[src/rtl/control_sequencer.sv]
// Hardwired microstep control unit for the single-bus datapath.
// Decodes the IR opcode into per-T-state strobes, stretching memory steps on mem_ready.
module control_sequencer #(
    parameter int unsigned          OPCODE_W    = 5,
    parameter int unsigned          STEP_W      = 4,
    parameter logic [OPCODE_W-1:0]  OP_LD       = 5'b00000,
    parameter logic [OPCODE_W-1:0]  OP_ST       = 5'b00010,
    parameter logic [OPCODE_W-1:0]  OP_ADD      = 5'b00011,
    parameter logic [OPCODE_W-1:0]  ALU_R_LO    = 5'b00011,
    parameter logic [OPCODE_W-1:0]  ALU_R_HI    = 5'b01011,
    parameter logic [OPCODE_W-1:0]  ALU_I_LO    = 5'b01100,
    parameter logic [OPCODE_W-1:0]  ALU_I_HI    = 5'b01110,
    parameter logic [OPCODE_W-1:0]  OP_HALT     = 5'b11011,
    parameter int unsigned          MEM_TIMEOUT = 15
) (
    input  logic                clk,
    input  logic                clear,
    input  logic                run,
    input  logic [OPCODE_W-1:0] ir_opcode,
    input  logic                mem_ready,
    output logic                PCout,
    output logic                Zlowout,
    output logic                MDRout,
    output logic                Cout,
    output logic                BAout,
    output logic                Rout,
    output logic                PCin,
    output logic                MARin,
    output logic                MDRin,
    output logic                IRin,
    output logic                Yin,
    output logic                Zin,
    output logic                Rin,
    output logic                Gra,
    output logic                Grb,
    output logic                Grc,
    output logic                IncPC,
    output logic                Read,
    output logic                Write,
    output logic [OPCODE_W-1:0] Operator,
    output logic [STEP_W-1:0]   step,
    output logic                instr_done,
    output logic                halted,
    output logic                fault
);

    typedef enum logic [3:0] {
        S_IDLE  = 4'd0,
        S_T0    = 4'd1,
        S_T1    = 4'd2,
        S_T2    = 4'd3,
        S_T3    = 4'd4,
        S_T4    = 4'd5,
        S_T5    = 4'd6,
        S_T6    = 4'd7,
        S_T7    = 4'd8,
        S_HALT  = 4'd14,
        S_FAULT = 4'd15
    } state_t;

    localparam int unsigned     CNT_W    = $clog2(MEM_TIMEOUT + 1);
    localparam logic [CNT_W-1:0] CNT_LAST = CNT_W'(MEM_TIMEOUT - 1);

    state_t               state, next_state;
    logic [CNT_W-1:0]     wait_cnt;
    logic                 is_ld, is_st, is_halt, is_alur, is_alui, is_alu;
    logic                 mem_wait, timeout;
    logic [OPCODE_W-1:0]  imm_op;

    // Class decode with priority LD > ST > HALT > ALU_R > ALU_I.
    assign is_ld   = (ir_opcode == OP_LD);
    assign is_st   = !is_ld && (ir_opcode == OP_ST);
    assign is_halt = !is_ld && !is_st && (ir_opcode == OP_HALT);
    assign is_alur = !is_ld && !is_st && !is_halt &&
                     (ir_opcode >= ALU_R_LO) && (ir_opcode <= ALU_R_HI);
    assign is_alui = !is_ld && !is_st && !is_halt && !is_alur &&
                     (ir_opcode >= ALU_I_LO) && (ir_opcode <= ALU_I_HI);
    assign is_alu  = is_alur || is_alui;
    assign imm_op  = ALU_R_LO + (ir_opcode - ALU_I_LO);

    assign mem_wait = (state == S_T1) || (state == S_T6 && is_ld) || (state == S_T7 && is_st);
    assign timeout  = mem_wait && !mem_ready && (wait_cnt == CNT_LAST);

    always_ff @(posedge clk or posedge clear) begin
        if (clear) begin
            state    <= S_IDLE;
            wait_cnt <= '0;
        end else begin
            state <= next_state;
            // Counter is nonzero only while stalled in a memory step.
            if (mem_wait && !mem_ready && !timeout)
                wait_cnt <= wait_cnt + 1'b1;
            else
                wait_cnt <= '0;
        end
    end

    always_comb begin
        state_t done_next;
        done_next  = run ? S_T0 : S_IDLE;
        next_state = state;
        case (state)
            S_IDLE:  if (run) next_state = S_T0;
            S_T0:    next_state = S_T1;
            S_T1:    if (mem_ready) next_state = S_T2;
                     else if (timeout) next_state = S_FAULT;
            S_T2:    next_state = S_T3;
            S_T3:    if (is_halt) next_state = S_HALT;
                     else if (is_ld || is_st || is_alu) next_state = S_T4;
                     else next_state = done_next;
            S_T4:    next_state = S_T5;
            S_T5:    next_state = is_alu ? done_next : S_T6;
            S_T6:    if (!is_ld || mem_ready) next_state = S_T7;
                     else if (timeout) next_state = S_FAULT;
            S_T7:    if (is_ld || mem_ready) next_state = done_next;
                     else if (timeout) next_state = S_FAULT;
            S_HALT:  next_state = S_HALT;
            S_FAULT: next_state = S_FAULT;
            default: next_state = S_IDLE;
        endcase
    end

    always_comb begin
        PCout = 1'b0; Zlowout = 1'b0; MDRout = 1'b0; Cout = 1'b0; BAout = 1'b0; Rout = 1'b0;
        PCin = 1'b0; MARin = 1'b0; MDRin = 1'b0; IRin = 1'b0; Yin = 1'b0; Zin = 1'b0; Rin = 1'b0;
        Gra = 1'b0; Grb = 1'b0; Grc = 1'b0; IncPC = 1'b0; Read = 1'b0; Write = 1'b0;
        Operator   = '0;
        instr_done = 1'b0;
        step       = STEP_W'(state);
        halted     = (state == S_HALT) || (state == S_FAULT);
        fault      = (state == S_FAULT);
        case (state)
            S_T0: begin
                PCout = 1'b1; MARin = 1'b1; IncPC = 1'b1; Zin = 1'b1; Operator = OP_ADD;
            end
            S_T1: begin
                Read  = 1'b1;
                MDRin = mem_ready;
                // A zero wait count marks the first T1 cycle; PC update happens only once.
                if (wait_cnt == '0) begin
                    Zlowout = 1'b1; PCin = 1'b1;
                end
            end
            S_T2: begin
                MDRout = 1'b1; IRin = 1'b1;
            end
            S_T3: begin
                if (is_ld || is_st) begin
                    Grb = 1'b1; BAout = 1'b1; Yin = 1'b1;
                end else if (is_alu) begin
                    Grb = 1'b1; Rout = 1'b1; Yin = 1'b1;
                end else begin
                    instr_done = 1'b1;
                end
            end
            S_T4: begin
                Zin = 1'b1;
                if (is_alur) begin
                    Grc = 1'b1; Rout = 1'b1; Operator = ir_opcode;
                end else if (is_alui) begin
                    Cout = 1'b1; Operator = imm_op;
                end else begin
                    Cout = 1'b1; Operator = OP_ADD;
                end
            end
            S_T5: begin
                Zlowout = 1'b1;
                if (is_alu) begin
                    Gra = 1'b1; Rin = 1'b1; instr_done = 1'b1;
                end else begin
                    MARin = 1'b1;
                end
            end
            S_T6: begin
                if (is_ld) begin
                    Read = 1'b1; MDRin = mem_ready;
                end else begin
                    Gra = 1'b1; BAout = 1'b1; MDRin = 1'b1;
                end
            end
            S_T7: begin
                if (is_ld) begin
                    MDRout = 1'b1; Gra = 1'b1; Rin = 1'b1; instr_done = 1'b1;
                end else begin
                    Write = 1'b1; instr_done = mem_ready;
                end
            end
            default: ;
        endcase
    end

endmodule
[config.mk]
export PLATFORM = ihp-sg13g2
export DESIGN_NAME = control_sequencer
export DESIGN_NICKNAME = d
export VERILOG_FILES = /design/src/rtl/control_sequencer.sv
export SDC_FILE = /design/constraint.sdc
export NUM_CORES = 1
export LEC_CHECK = 0
export BUFFER_PORTS_ARGS = -buffer_cell sg13g2_buf_4
export CAP_MARGIN = 20
export CORE_UTILIZATION = 54
export DETAILED_ROUTE_END_ITERATION = 16
export MAX_ROUTING_LAYER = Metal4
export PLACE_DENSITY = 0.81
export SLEW_MARGIN = 20
export SYNTH_ARGS = -nofsm -noshare
export SYNTH_HDL_FRONTEND = slang
export SYNTH_SLANG_ARGS = --single-unit
[constraint.sdc]
create_clock -name clk -period 1.8 [get_ports clk]
set_clock_uncertainty 0.1 [all_clocks]
set_input_delay 0.54 -clock clk [delete_from_list [all_inputs] [get_ports clk]]
set_output_delay 0.54 -clock clk [all_outputs]
set_load 0.05 [all_outputs]
==> metrics.cfg, run 1 <==
[yosys]
syn_nets=198
synth_area_leaders=dfrbpq_1, o21ai_1, nor2_1
synthDominantCellAreaShare_pct=18.3
yosys_warnings=1
syn_inst=189
synth.avg_cell_area_um2=11.3
ys_types=35
synth-seq-cells=8
syn_area_um2=2140
yosysSeqAreaShare_pct=18.3
yosys.area.top_type=dfrbpq_1
yosys_most_used_dff=dfrbpq_1

[placement]
place_area_um2=2860
hpwl_mm=4.74
post-place-cells=252
routabilityCongestion=0.644
io_buffers=38

[floorplanning]
rows=16
die_h_um=98.0
fp.dieW_um=98.0
io_pins=40
initial_utilization_pct=56.8

[sta]
worst-ep-kind=output port
postGrtWorstEndpoint=instr_done

[global_routing]
antenna_found_initial=0
grt_max_degree=9

[cts]
cts_buffers=3
cts.sink_count=8
root_buffer=buf_2
clock_path_buffers=2
htree_levels=1
cts.hold.buffers_added=0

[outcome]
stop_stage=global routing (5_1_grt)
tool.error=[ERROR DPL-0033] detailed placement checks failed during check placement.
status=aborted with a tool error

## repair_timing
item	CTS
setup endpoints to repair	18
resized for setup	47
setup buffers	15
pin swaps	17
endpoints found under the hold margin	0
## kinds of logic after synthesis
family	count (synthesis)	synth area share, %
AND/OR/NAND/NOR	105	45.6
XOR/XNOR	1	0.677
buffers and inverters	29	13.3
flip-flops	8	18.3
multiplexers	1	0.847
other	1	0.339
AO/OA/AOI/OAI	44	21.0
## metrics by stage
stage / setup TNS, ns / worst slack (ns) / hold WS (ns)
global placement: -1.78 / -0.176 / 0.244
floorplan: -1.23 / -0.320 / 0.227
CTS: -1.35 / -0.161 / 0.281
detailed placement: -2.11 / -0.196 / 0.262
## cells in the mapped netlist, types with 2 or more instances
library cell  instances
nor3_1                8
inv_1                13
nand3b_1              4
nand2b_1              8
nand4_1               5
nor2_1               20
a21oi_2               2
o21ai_1              17
nand3_1              14
or2_1                 5
a21oi_1              14
and2_1                9
buf_4                 6
nand2_1              11
dfrbpq_1              8
a221oi_1              3
or4_1                 2
nor2b_1               7
a22oi_1               3
buf_1                 7
a21o_1                5
or3_1                 2
nor4_1                4
==> run 2: changes to the inputs <==
--- a/config.mk
+++ b/config.mk
@@ -7,10 +7,10 @@
 export LEC_CHECK = 0
 export BUFFER_PORTS_ARGS = -buffer_cell sg13g2_buf_4
 export CAP_MARGIN = 20
-export CORE_UTILIZATION = 54
+export CORE_AREA = 18 18 109 112
 export DETAILED_ROUTE_END_ITERATION = 16
-export MAX_ROUTING_LAYER = Metal4
-export PLACE_DENSITY = 0.81
+export DIE_AREA = 0 0 127 130
+export PLACE_DENSITY_LB_ADDON = 0.15
 export SLEW_MARGIN = 20
 export SYNTH_ARGS = -nofsm -noshare
 export SYNTH_HDL_FRONTEND = slang
==> run 2 against run 1 <==
Compared with the run above: synthesized cell count is the same; area after synthesis unchanged; the flow now finishes, with violations (negative setup slack).
==> metrics.cfg, run 2 <==
[floorplanning]
die_h_um=130  ; +33%
fp.dieW_um=127  ; +30%
dieArea_um2=16500
core-area_um2=8230
rows=24  ; +8
io_pins=40  ; unchanged
tap_cells=0
initial_utilization_pct=26.0  ; -31 points

[worst_setup_path]
crit_path_end_kind=output port
cpPeakStageDelay_ns=0.22
cp_slowest_cell=a221oi_1
crit_fanout=5
cp.required_ns=1.16
critPathLaunchType=primary input
crit_buf_inv=2
crit_arrival_ns=1.37
worst-path-stages=7
cp_cell_sequence=buf_16 > and3_2 > a221oi_1 > nand3_1 > a21oi_2 > a21o_2 > buf_8
worstSetupPathType=primary input to output port
r2r_cells=6
crit_family=compound AO/OA/AOI/OAI gates

[cts]
htree_levels=1  ; unchanged
path_clk_slew_ns=0.04
cts_tree=built
clock_latency_ns=0.16
root_buffer=buf_4
cts.sink_count=8  ; unchanged
cts.hold.buffers_added=0  ; unchanged
clock_path_buffers=2  ; unchanged
cts_buffers=3  ; unchanged

[routing]
viasPerCell=5.76
wl_mm=6.19
first_pass_iters=4
dr_total_vias=1550
drtIter0Drc=60
drt-wirelength-per-cell_um=23.0
drc=0
ant_nets=0

[placement]
hpwl_mm=5.01  ; +5.7%
routabilityCongestion=0.493  ; -24%
io_buffers=38  ; unchanged
pre_cts_ws_ns=-0.243  ; -0.0471 ns
place_area_um2=2880  ; +0.70%

[power]
swShare_pct=48.6
peakVddDrop_v=0.00483
share_seq_of_total_power_pct=20.3
p_per_area_nw_per_um2=512
power_leakage_uw=0.329
p_sw_uw=842
p_comb_share_pct=73.5
power_frac_clock_pct=6.2
p_int_uw=891

[yosys]
synthDominantCellAreaShare_pct=18.3  ; unchanged
syn_inst=189  ; unchanged
synth.most_common_cell=nor2_1
ys_types=35  ; unchanged
yosys_most_used_dff=dfrbpq_1
synth_area_leaders=dfrbpq_1, o21ai_1, nor2_1
yosys.area.top_type=dfrbpq_1
synth-seq-cells=8  ; unchanged
yosys_warnings=1  ; unchanged
synth.avg_cell_area_um2=11.3  ; unchanged
syn_nets=198  ; unchanged
yosysSeqAreaShare_pct=18.3  ; unchanged
synth_common_cells=nor2_1, o21ai_1, a21oi_1, nand3_1, inv_1
syn_area_um2=2140  ; unchanged

[sta]
min_period_ns=2.01
max_slew_margin_pct=90.5
worstMarginPinSlew_ns=0.238
finalSetupViolations=17
fin_crit_sh_pct=112
fmax_ghz=0.498
grt_setup_unrepaired=true
final_max_slew_viol_count=0
drv_fanout=0
finalHoldViolCount=0
setup_slack_ns=-0.209
whs_ns=0.275

[layout]
stdcell_area_um2=3390
final_common_cell=buf_1
fin_util_pct=41.2
mostFrequentLayoutCells=buf_1, buf_4, buf_8, o21ai_1, nand3_1
fill_cells=541
drive_gt1_share_pct=33.5
nNetsFinal=279
diodes=0
area_delta_synth_final_pct=58.1

[global_routing]
grt_use_total_pct=5.06
antenna_found_initial=0
grt_pass1_vias=1543
overflow=0
grt_max_degree=9
grt_pass1_wl_mm=9.76

[hold_path]
whs_path_depth=2
hp-class=register to register

[outcome]
status=complete, but fails checks
violations=negative setup slack

[flow_run]
cap_violations=0

## run 2: cell counts after synthesis
Identical to the previous run, type by type.
## run 2: area by class of cell
cell class                      count  area (um2)  area share [%]
Multi-Input combinational cell    151        1560            46.1
Timing Repair Buffer               91        1280            37.9
Sequential cell                     8         394            11.6
Inverter                           14        88.9            2.62
Clock buffer                        4        50.8            1.50
Tie cell                            1        7.26           0.214
## run 2: final timing paths
check,from,to,slack [ns]
setup / recovery,ir_opcode[3],Gra,-0.21
hold / removal,wait_cnt[2]$_DFF_PP0_,wait_cnt[2]$_DFF_PP0_,0.28
setup reg to reg,step[1]$_DFFE_PP0P_,wait_cnt[2]$_DFF_PP0_,0.35
hold reg to reg,wait_cnt[2]$_DFF_PP0_,wait_cnt[2]$_DFF_PP0_,0.28
max in group asynchronous,clear,step[1]$_DFFE_PP0P_,0.92
min in group asynchronous,clear,wait_cnt[2]$_DFF_PP0_,0.66
## run 2: cells by family (layout without fill, tap and decap cells)
family                 after synthesis  after routing  synth area share (%)
AO/OA/AOI/OAI                       44             44                  21.0
XOR/XNOR                             1              1                 0.677
buffers and inverters               29            109                  13.3
flip-flops                           8              8                  18.3
multiplexers                         1              1                 0.847
other                                1              1                 0.339
AND/OR/NAND/NOR                    105            105                  45.6
## run 2: power by group through the flow
stage | sequential [uW] | combinational, uW | clock [uW]
3_3_place_gp | 358 | 1190 | 0
2_1_floorplan | 385 | 788 | 0
6_report | 353 | 1270 | 107
5_1_grt | 360 | 1370 | 118
3_5_place_dp | 357 | 1180 | 0
4_1_cts | 354 | 1280 | 110
## run 2: worst min-delay path: stages (launching register included)
cell      delay, ns
dfrbpq_1       0.21
a22oi_1        0.09
nor2b_1        0.04
## run 2: stage by stage
| step | setup TNS, ns | cells | total power, uW |
|---|---|---|---|
| 2_1_floorplan | -1.23 | 189 | 1170 |
| 3_3_place_gp | -3.03 | 255 | 1550 |
| 3_5_place_dp | -2.87 | 255 | 1540 |
| 4_1_cts | -2.19 | 267 | 1740 |
| 5_1_grt | -3.00 | 269 | 1850 |
| 6_report | -1.98 | 269 | 1730 |
## run 2: per-layer routing
| metal | track usage [%] | share of wire (%) | wire length (um) |
|---|---|---|---|
| Metal2 | 12.9 | 55 | 3430 |
| Metal3 | 7.88 | 43 | 2680 |
| Metal4 | 0 | 1.2 | 73 |
| Metal5 | 0 | 0 | 0 |
## run 2: what timing repair did
action | in CTS | in global routing
hold endpoints to repair | 0 | 0
setup buffers | 8 | 3
pin swaps | 15 | 11
gates resized for setup | 40 | 8
setup endpoints to repair | 18 | 19
Note: power is estimated with default switching activity, not from simulation.
==> run 3: changes to the inputs <==
--- a/config.mk
+++ b/config.mk
@@ -10,7 +10,6 @@
 export CORE_AREA = 18 18 109 112
 export DETAILED_ROUTE_END_ITERATION = 16
 export DIE_AREA = 0 0 127 130
-export PLACE_DENSITY_LB_ADDON = 0.15
 export SLEW_MARGIN = 20
 export SYNTH_ARGS = -nofsm -noshare
 export SYNTH_HDL_FRONTEND = slang
==> run 3 against run 2 <==
Compared with the run above: the flow still finishes with violations (negative setup slack); worst hold slack got worse by 0.014 ns; clock-buffer cell count unchanged; sequential share of layout area shrank 0.75 points; register-to-register slack gained 0.02 ns; setup slack got worse by 0.017 ns; via count increased by 2.3%; highest routed layer unchanged.
==> metrics.cfg, run 3 (synthesis gave the netlist of run 2 again) <==
[sta]
drv_fanout=0  ; unchanged
finalHoldViolCount=0  ; unchanged
fin_crit_sh_pct=113  ; +0.96 points
whs_ns=0.262  ; -0.0139 ns
min_period_ns=2.03  ; +0.0174 ns
finalSetupViolations=18  ; +1
final_max_slew_viol_count=0  ; unchanged
fmax_ghz=0.494  ; -0.86%
max_slew_margin_pct=91.2  ; +0.70 points
setup_slack_ns=-0.226  ; -0.0174 ns
grt_setup_unrepaired=true
worstMarginPinSlew_ns=0.221  ; -0.0175 ns

[outcome]
violations=negative setup slack
status=complete, but fails checks

[worst_setup_path]
critPathLaunch=ir_opcode[3]
worstSetupPathType=primary input to output port
cp.required_ns=1.16  ; about the same
cpPeakStageDelay_ns=0.15  ; -0.07 ns
cp_slowest_cell=a21o_2
rr_startpoint=step[0]$_DFFE_PP0P_
critPathLaunchType=primary input
crit_path_end_kind=output port
cp_cell_sequence=buf_16 > buf_2 > buf_16 > buf_16 > nand3_1 > a21oi_2 > o21ai_1 > o21ai_1 > a21o_2 > buf_8
crit_fanout=6  ; +1
crit_path_frequent_cell=buf_16
crit_arrival_ns=1.39  ; +0.02 ns

[layout]
area_delta_synth_final_pct=68.9
mostFrequentLayoutCells=buf_1, buf_4, buf_8, buf_2, o21ai_1
diodes=0  ; unchanged
stdcell_area_um2=3620  ; +6.9%
fin_util_pct=44.0  ; +2.8 points
nNetsFinal=295  ; +5.7%
drive_gt1_share_pct=37.5  ; +4.1 points
final_common_cell=buf_1

[routing]
wl_mm=6.36  ; +2.8%
first_pass_iters=4  ; unchanged
drt-wirelength-per-cell_um=22.3  ; -2.9%
dr_total_vias=1585  ; +2.3%
drc=0  ; unchanged
viasPerCell=5.56  ; -3.5%
ant_nets=0  ; unchanged
drtIter0Drc=129  ; +110%

[cts]
cts_tree=built
cts.hold.buffers_added=0  ; unchanged
htree_levels=1  ; unchanged
clock_latency_ns=0.16  ; about the same
cts_buffers=3  ; unchanged
cts.sink_count=8  ; unchanged
path_clk_slew_ns=0.04  ; about the same
clock_path_buffers=2  ; unchanged
root_buffer=buf_4

[power]
power_leakage_uw=0.317  ; -3.5%
peakVddDrop_v=0.00205  ; -57%
p_per_area_nw_per_um2=493  ; -3.6%
power_uw=1790  ; +3.0%

[global_routing]
grt_pass1_vias=1641  ; +6.4%
overflow=0  ; unchanged
grt_use_total_pct=5.43  ; +0.37 points
grt_pass1_wl_mm=10.6  ; +8.5%
antenna_found_initial=0  ; unchanged
grt_max_degree=9  ; unchanged

[floorplanning]
die_h_um=130  ; unchanged
tap_cells=0  ; unchanged
core-area_um2=8230  ; unchanged
io_pins=40  ; unchanged
initial_utilization_pct=26.0  ; unchanged
fp.dieW_um=127  ; unchanged
rows=24  ; unchanged
dieArea_um2=16500  ; unchanged

[hold_path]
hold_start=wait_cnt[2]$_DFF_PP0_
hp-class=register to register

[placement]
routabilityCongestion=0.498  ; +1.1%
place_area_um2=2850  ; -1.0%
hpwl_mm=4.79  ; -4.2%
pre_cts_ws_ns=-0.240  ; +0.00239 ns
io_buffers=38  ; unchanged

[flow_run]
cap_violations=0  ; unchanged

## run 3: final cells by class
class | instances | area, um2
clock buffers | 4 | 50.8
inverters | 14 | 96.2
fillers | 534 | 4610
multi-input cells | 151 | 1570
repair buffers | 107 | 1500
tie cells | 1 | 7.26
flip-flops and latches | 8 | 394
## run 3: power by group
| group | switching, uW | internal (uW) | total [uW] |
|---|---|---|---|
| Sequential | 56.9 | 305 | 361 |
| Combinational | 765 | 552 | 1320 |
| Clock | 40.5 | 67.1 | 108 |
## run 3: critical path: cells and delay by family
family                 cells  cell delay (ns)
AND/OR/NAND/NOR            1             0.04
buffers and inverters      5             0.39
AO/OA/AOI/OAI              4             0.41
## run 3: repair_timing
action,CTS,global route
resized for setup,49,21
endpoints found under the setup margin,18,22
pin swaps,19,19
setup buffers,28,9
## run 3: per-layer routing
metal / vias to the layer above / part of all wire, % / global-route usage (%) / wire length, um
Metal5: - / 0 / 0 / 0
Metal4: 0 / 3.7 / 0.111 / 238
Metal3: 38 / 39 / 7.45 / 2470
Metal2: 696 / 57 / 15.0 / 3660
Metal1: 851 / - / - / -
## run 3: path summary, 6_finish.rpt
kind	cells after the start	slack, ns	to
max	10	-0.23	instr_done
min	2	0.26	wait_cnt[2]$_DFF_PP0_
max reg2reg	7	0.37	step[0]$_DFFE_PP0P_
min reg2reg	2	0.26	wait_cnt[2]$_DFF_PP0_
max in group asynchronous	2	0.92	step[1]$_DFFE_PP0P_
min in group asynchronous	2	0.66	wait_cnt[3]$_DFF_PP0_
## run 3: stage by stage
stage	setup TNS (ns)	std cells
5_1_grt	-4.40	285
2_1_floorplan	-1.23	189
3_5_place_dp	-2.61	251
3_3_place_gp	-2.38	251
6_report	-3.23	285
4_1_cts	-2.00	283
==> run 4: changes to the inputs <==
--- a/config.mk
+++ b/config.mk
@@ -5,6 +5,7 @@
 export SDC_FILE = /design/constraint.sdc
 export NUM_CORES = 1
 export LEC_CHECK = 0
+export ABC_AREA = 1
 export BUFFER_PORTS_ARGS = -buffer_cell sg13g2_buf_4
 export CAP_MARGIN = 20
 export CORE_AREA = 18 18 109 112
==> run 4 against run 3 <==
Compared with the run above: the run still ends with negative setup slack unresolved; register-to-register slack got worse by 0.18 ns; routed wire length fell by 16%; non-clock buffer count fell by 15.
==> metrics.cfg, run 4 <==
[outcome]
status=complete, but fails checks
violations=negative setup slack

[routing]
ant_nets=0  ; unchanged
drc=0  ; unchanged
first_pass_iters=4  ; unchanged
dr_total_vias=1288  ; -19%
drtIter0Drc=83  ; -36%
drt-wirelength-per-cell_um=21.7  ; -2.7%
viasPerCell=5.21  ; -6.2%
wl_mm=5.37  ; -16%

[flow_run]
cap_violations=0  ; unchanged

[worst_setup_path]
crit_arrival_ns=1.36  ; -0.03 ns
crit_fanout=3  ; -3
critPathLaunchType=primary input
cpPeakStageDelay_ns=0.11  ; -0.04 ns
worstSetupPathType=primary input to output port
cp.required_ns=1.16  ; about the same
crit_family=buffers and inverters
cp_cell_sequence=buf_16 > buf_1 > nand2_2 > inv_2 > nor2_2 > nand2_2 > buf_2 > nor2_2 > inv_2 > buf_1 > a21oi_2 > buf_8
crit_buf_inv=7  ; +2
cp_slowest_cell=buf_8
crit_path_end_kind=output port

[floorplanning]
fp.dieW_um=127  ; unchanged
rows=24  ; unchanged
tap_cells=0  ; unchanged
core-area_um2=8230  ; unchanged
io_pins=40  ; unchanged
dieArea_um2=16500  ; unchanged
die_h_um=130  ; unchanged
initial_utilization_pct=18.9  ; -7.1 points

[yosys]
syn_nets=163  ; -18%
synthDominantCellAreaShare_pct=25.1  ; +6.9 points
syn_area_um2=1560  ; -27%
synth_area_leaders=dfrbpq_1, nand2_1, nor2_1
syn_inst=154  ; -19%
synth.most_common_cell=nand2_1
yosys_most_used_dff=dfrbpq_1
yosysSeqAreaShare_pct=25.1  ; +6.9 points
yosys_warnings=1  ; unchanged
synth-seq-cells=8  ; unchanged
synth.avg_cell_area_um2=10.1  ; -11%
ys_types=20  ; -43%
synth_common_cells=nand2_1, inv_1, nor2_1
yosys.area.top_type=dfrbpq_1

[global_routing]
grt_use_total_pct=4.35  ; -1.1 points
grt_pass1_wl_mm=8.03  ; -24%
antenna_found_initial=0  ; unchanged
grt_pass1_vias=1274  ; -22%
grt_max_degree=9  ; unchanged
overflow=0  ; unchanged

[placement]
io_buffers=38  ; unchanged
hpwl_mm=3.97  ; -17%
routabilityCongestion=0.475  ; -4.6%

[cts]
clock_latency_ns=0.16  ; about the same
cts_buffers=3  ; unchanged
cts.sink_count=8  ; unchanged
cts_tree=built
htree_levels=1  ; unchanged
root_buffer=buf_4
path_clk_slew_ns=0.03  ; about the same
clock_path_buffers=2  ; unchanged

[sta]
max_slew_margin_pct=92.0  ; +0.79 points
whs_ns=0.190  ; -0.0720 ns
drv_fanout=0  ; unchanged
grt_setup_unrepaired=true
fin_crit_sh_pct=111  ; -1.2 points
finalHoldViolCount=0  ; unchanged
setup_slack_ns=-0.205  ; +0.0214 ns
worstMarginPinSlew_ns=0.201  ; -0.0197 ns
finalSetupViolations=19  ; +1
min_period_ns=2.00  ; -0.0214 ns
final_max_slew_viol_count=0  ; unchanged
fmax_ghz=0.499  ; +1.1%

[layout]
nNetsFinal=257  ; -13%
diodes=0  ; unchanged
drive_gt1_share_pct=44.1  ; +6.6 points
mostFrequentLayoutCells=buf_1, buf_4, nand2_1, buf_8
area_delta_synth_final_pct=86.0
final_common_cell=buf_1

[power]
power_leakage_uw=0.360  ; +13%
peakVddDrop_v=0.00479  ; +130%
p_per_area_nw_per_um2=545  ; +10%
power_uw=1580  ; -12%

[hold_path]
hp-class=register to register

[run 4: cell count changes after synthesis, sizes merged, moves of 8 or more]
cell / change
a21oi: -11
buf: -12
inv: +14
nand2: +23
o21ai: -8
[run 4: path summary, 6_finish.rpt]
path | endpoint | startpoint | slack, ns | depth (start not counted)
max | Rout | ir_opcode[3] | -0.20 | 12
min | wait_cnt[0]$_DFF_PP0_ | wait_cnt[0]$_DFF_PP0_ | 0.19 | 1
max reg2reg | step[3]$_DFFE_PP0P_ | step[2]$_DFFE_PP0P_ | 0.19 | 15
min reg2reg | wait_cnt[0]$_DFF_PP0_ | wait_cnt[0]$_DFF_PP0_ | 0.19 | 1
max in group asynchronous | step[2]$_DFFE_PP0P_ | clear | 0.94 | 2
min in group asynchronous | wait_cnt[2]$_DFF_PP0_ | clear | 0.64 | 2
[run 4: per-layer routing]
metal	global-route usage (%)	vias to the layer above	wire length, um
Metal5	0	-	0
Metal1	-	671	-
Metal4	0.111	0	223
Metal2	12.5	583	3230
Metal3	5.61	34	1910
[run 4: cells by family (layout without fill, tap and decap cells)]
kind of cell | Yosys count | in the layout | synth area share (%)
xor gates and xnor gates | 1 | 1 | 0.931
AOI/OAI and AO/OA | 14 | 14 | 8.15
and+or+nand+nor | 99 | 99 | 53.9
DFF | 8 | 8 | 25.1
other | 1 | 1 | 0.466
buffers and inverters | 31 | 124 | 11.4
[run 4: final cells by class]
class	count	area [um2]
inverters	28	180
fillers	552	5330
flip-flops and latches	8	397
multi-input cells	114	1080
repair buffers	92	1180
tie cells	1	7.26
clock buffers	4	50.8
[run 4: what timing repair did]
| action | in CTS | in global routing |
|---|---|---|
| pin swaps | 8 | 13 |
| setup buffers | 20 | 11 |
| hold buffers | 0 | 0 |
| endpoints found under the setup margin | 16 | 22 |
| gates resized for setup | 36 | 13 |
[run 4: metrics by stage]
step / utilization [%] / cell area [um2] / cells / setup WS (ns) / TNS, ns
2_1_floorplan: - / 1670 / 154 / -0.436 / -2.44
3_5_place_dp: 29.0 / 2390 / 219 / -0.160 / -1.22
3_3_place_gp: 29.0 / 2390 / 219 / -0.112 / -0.938
4_1_cts: 34.1 / 2810 / 243 / -0.134 / -1.27
5_1_grt: 35.2 / 2900 / 247 / -0.278 / -3.68
6_report: 35.2 / 2900 / 247 / -0.205 / -2.23
[run 4: power by group]
group | switching [uW] | internal (uW) | total, uW
combinational | 656 | 464 | 1120
clock | 36.8 | 67.0 | 104
sequential | 48.3 | 307 | 355
[run 4: worst reg2reg max path: stages (launching register included)]
cell	delay [ns]
dfrbpq_1	0.29
nand2_1	0.14
nor2_2	0.14
o21ai_1	0.09
buf_1	0.08
buf_2	0.07
buf_2	0.07
buf_2	0.07
buf_1	0.06
buf_1	0.06
buf_1	0.06
buf_1	0.06
buf_1	0.06
nand3_1	0.04
nand2_1	0.07
nand3_1	0.04
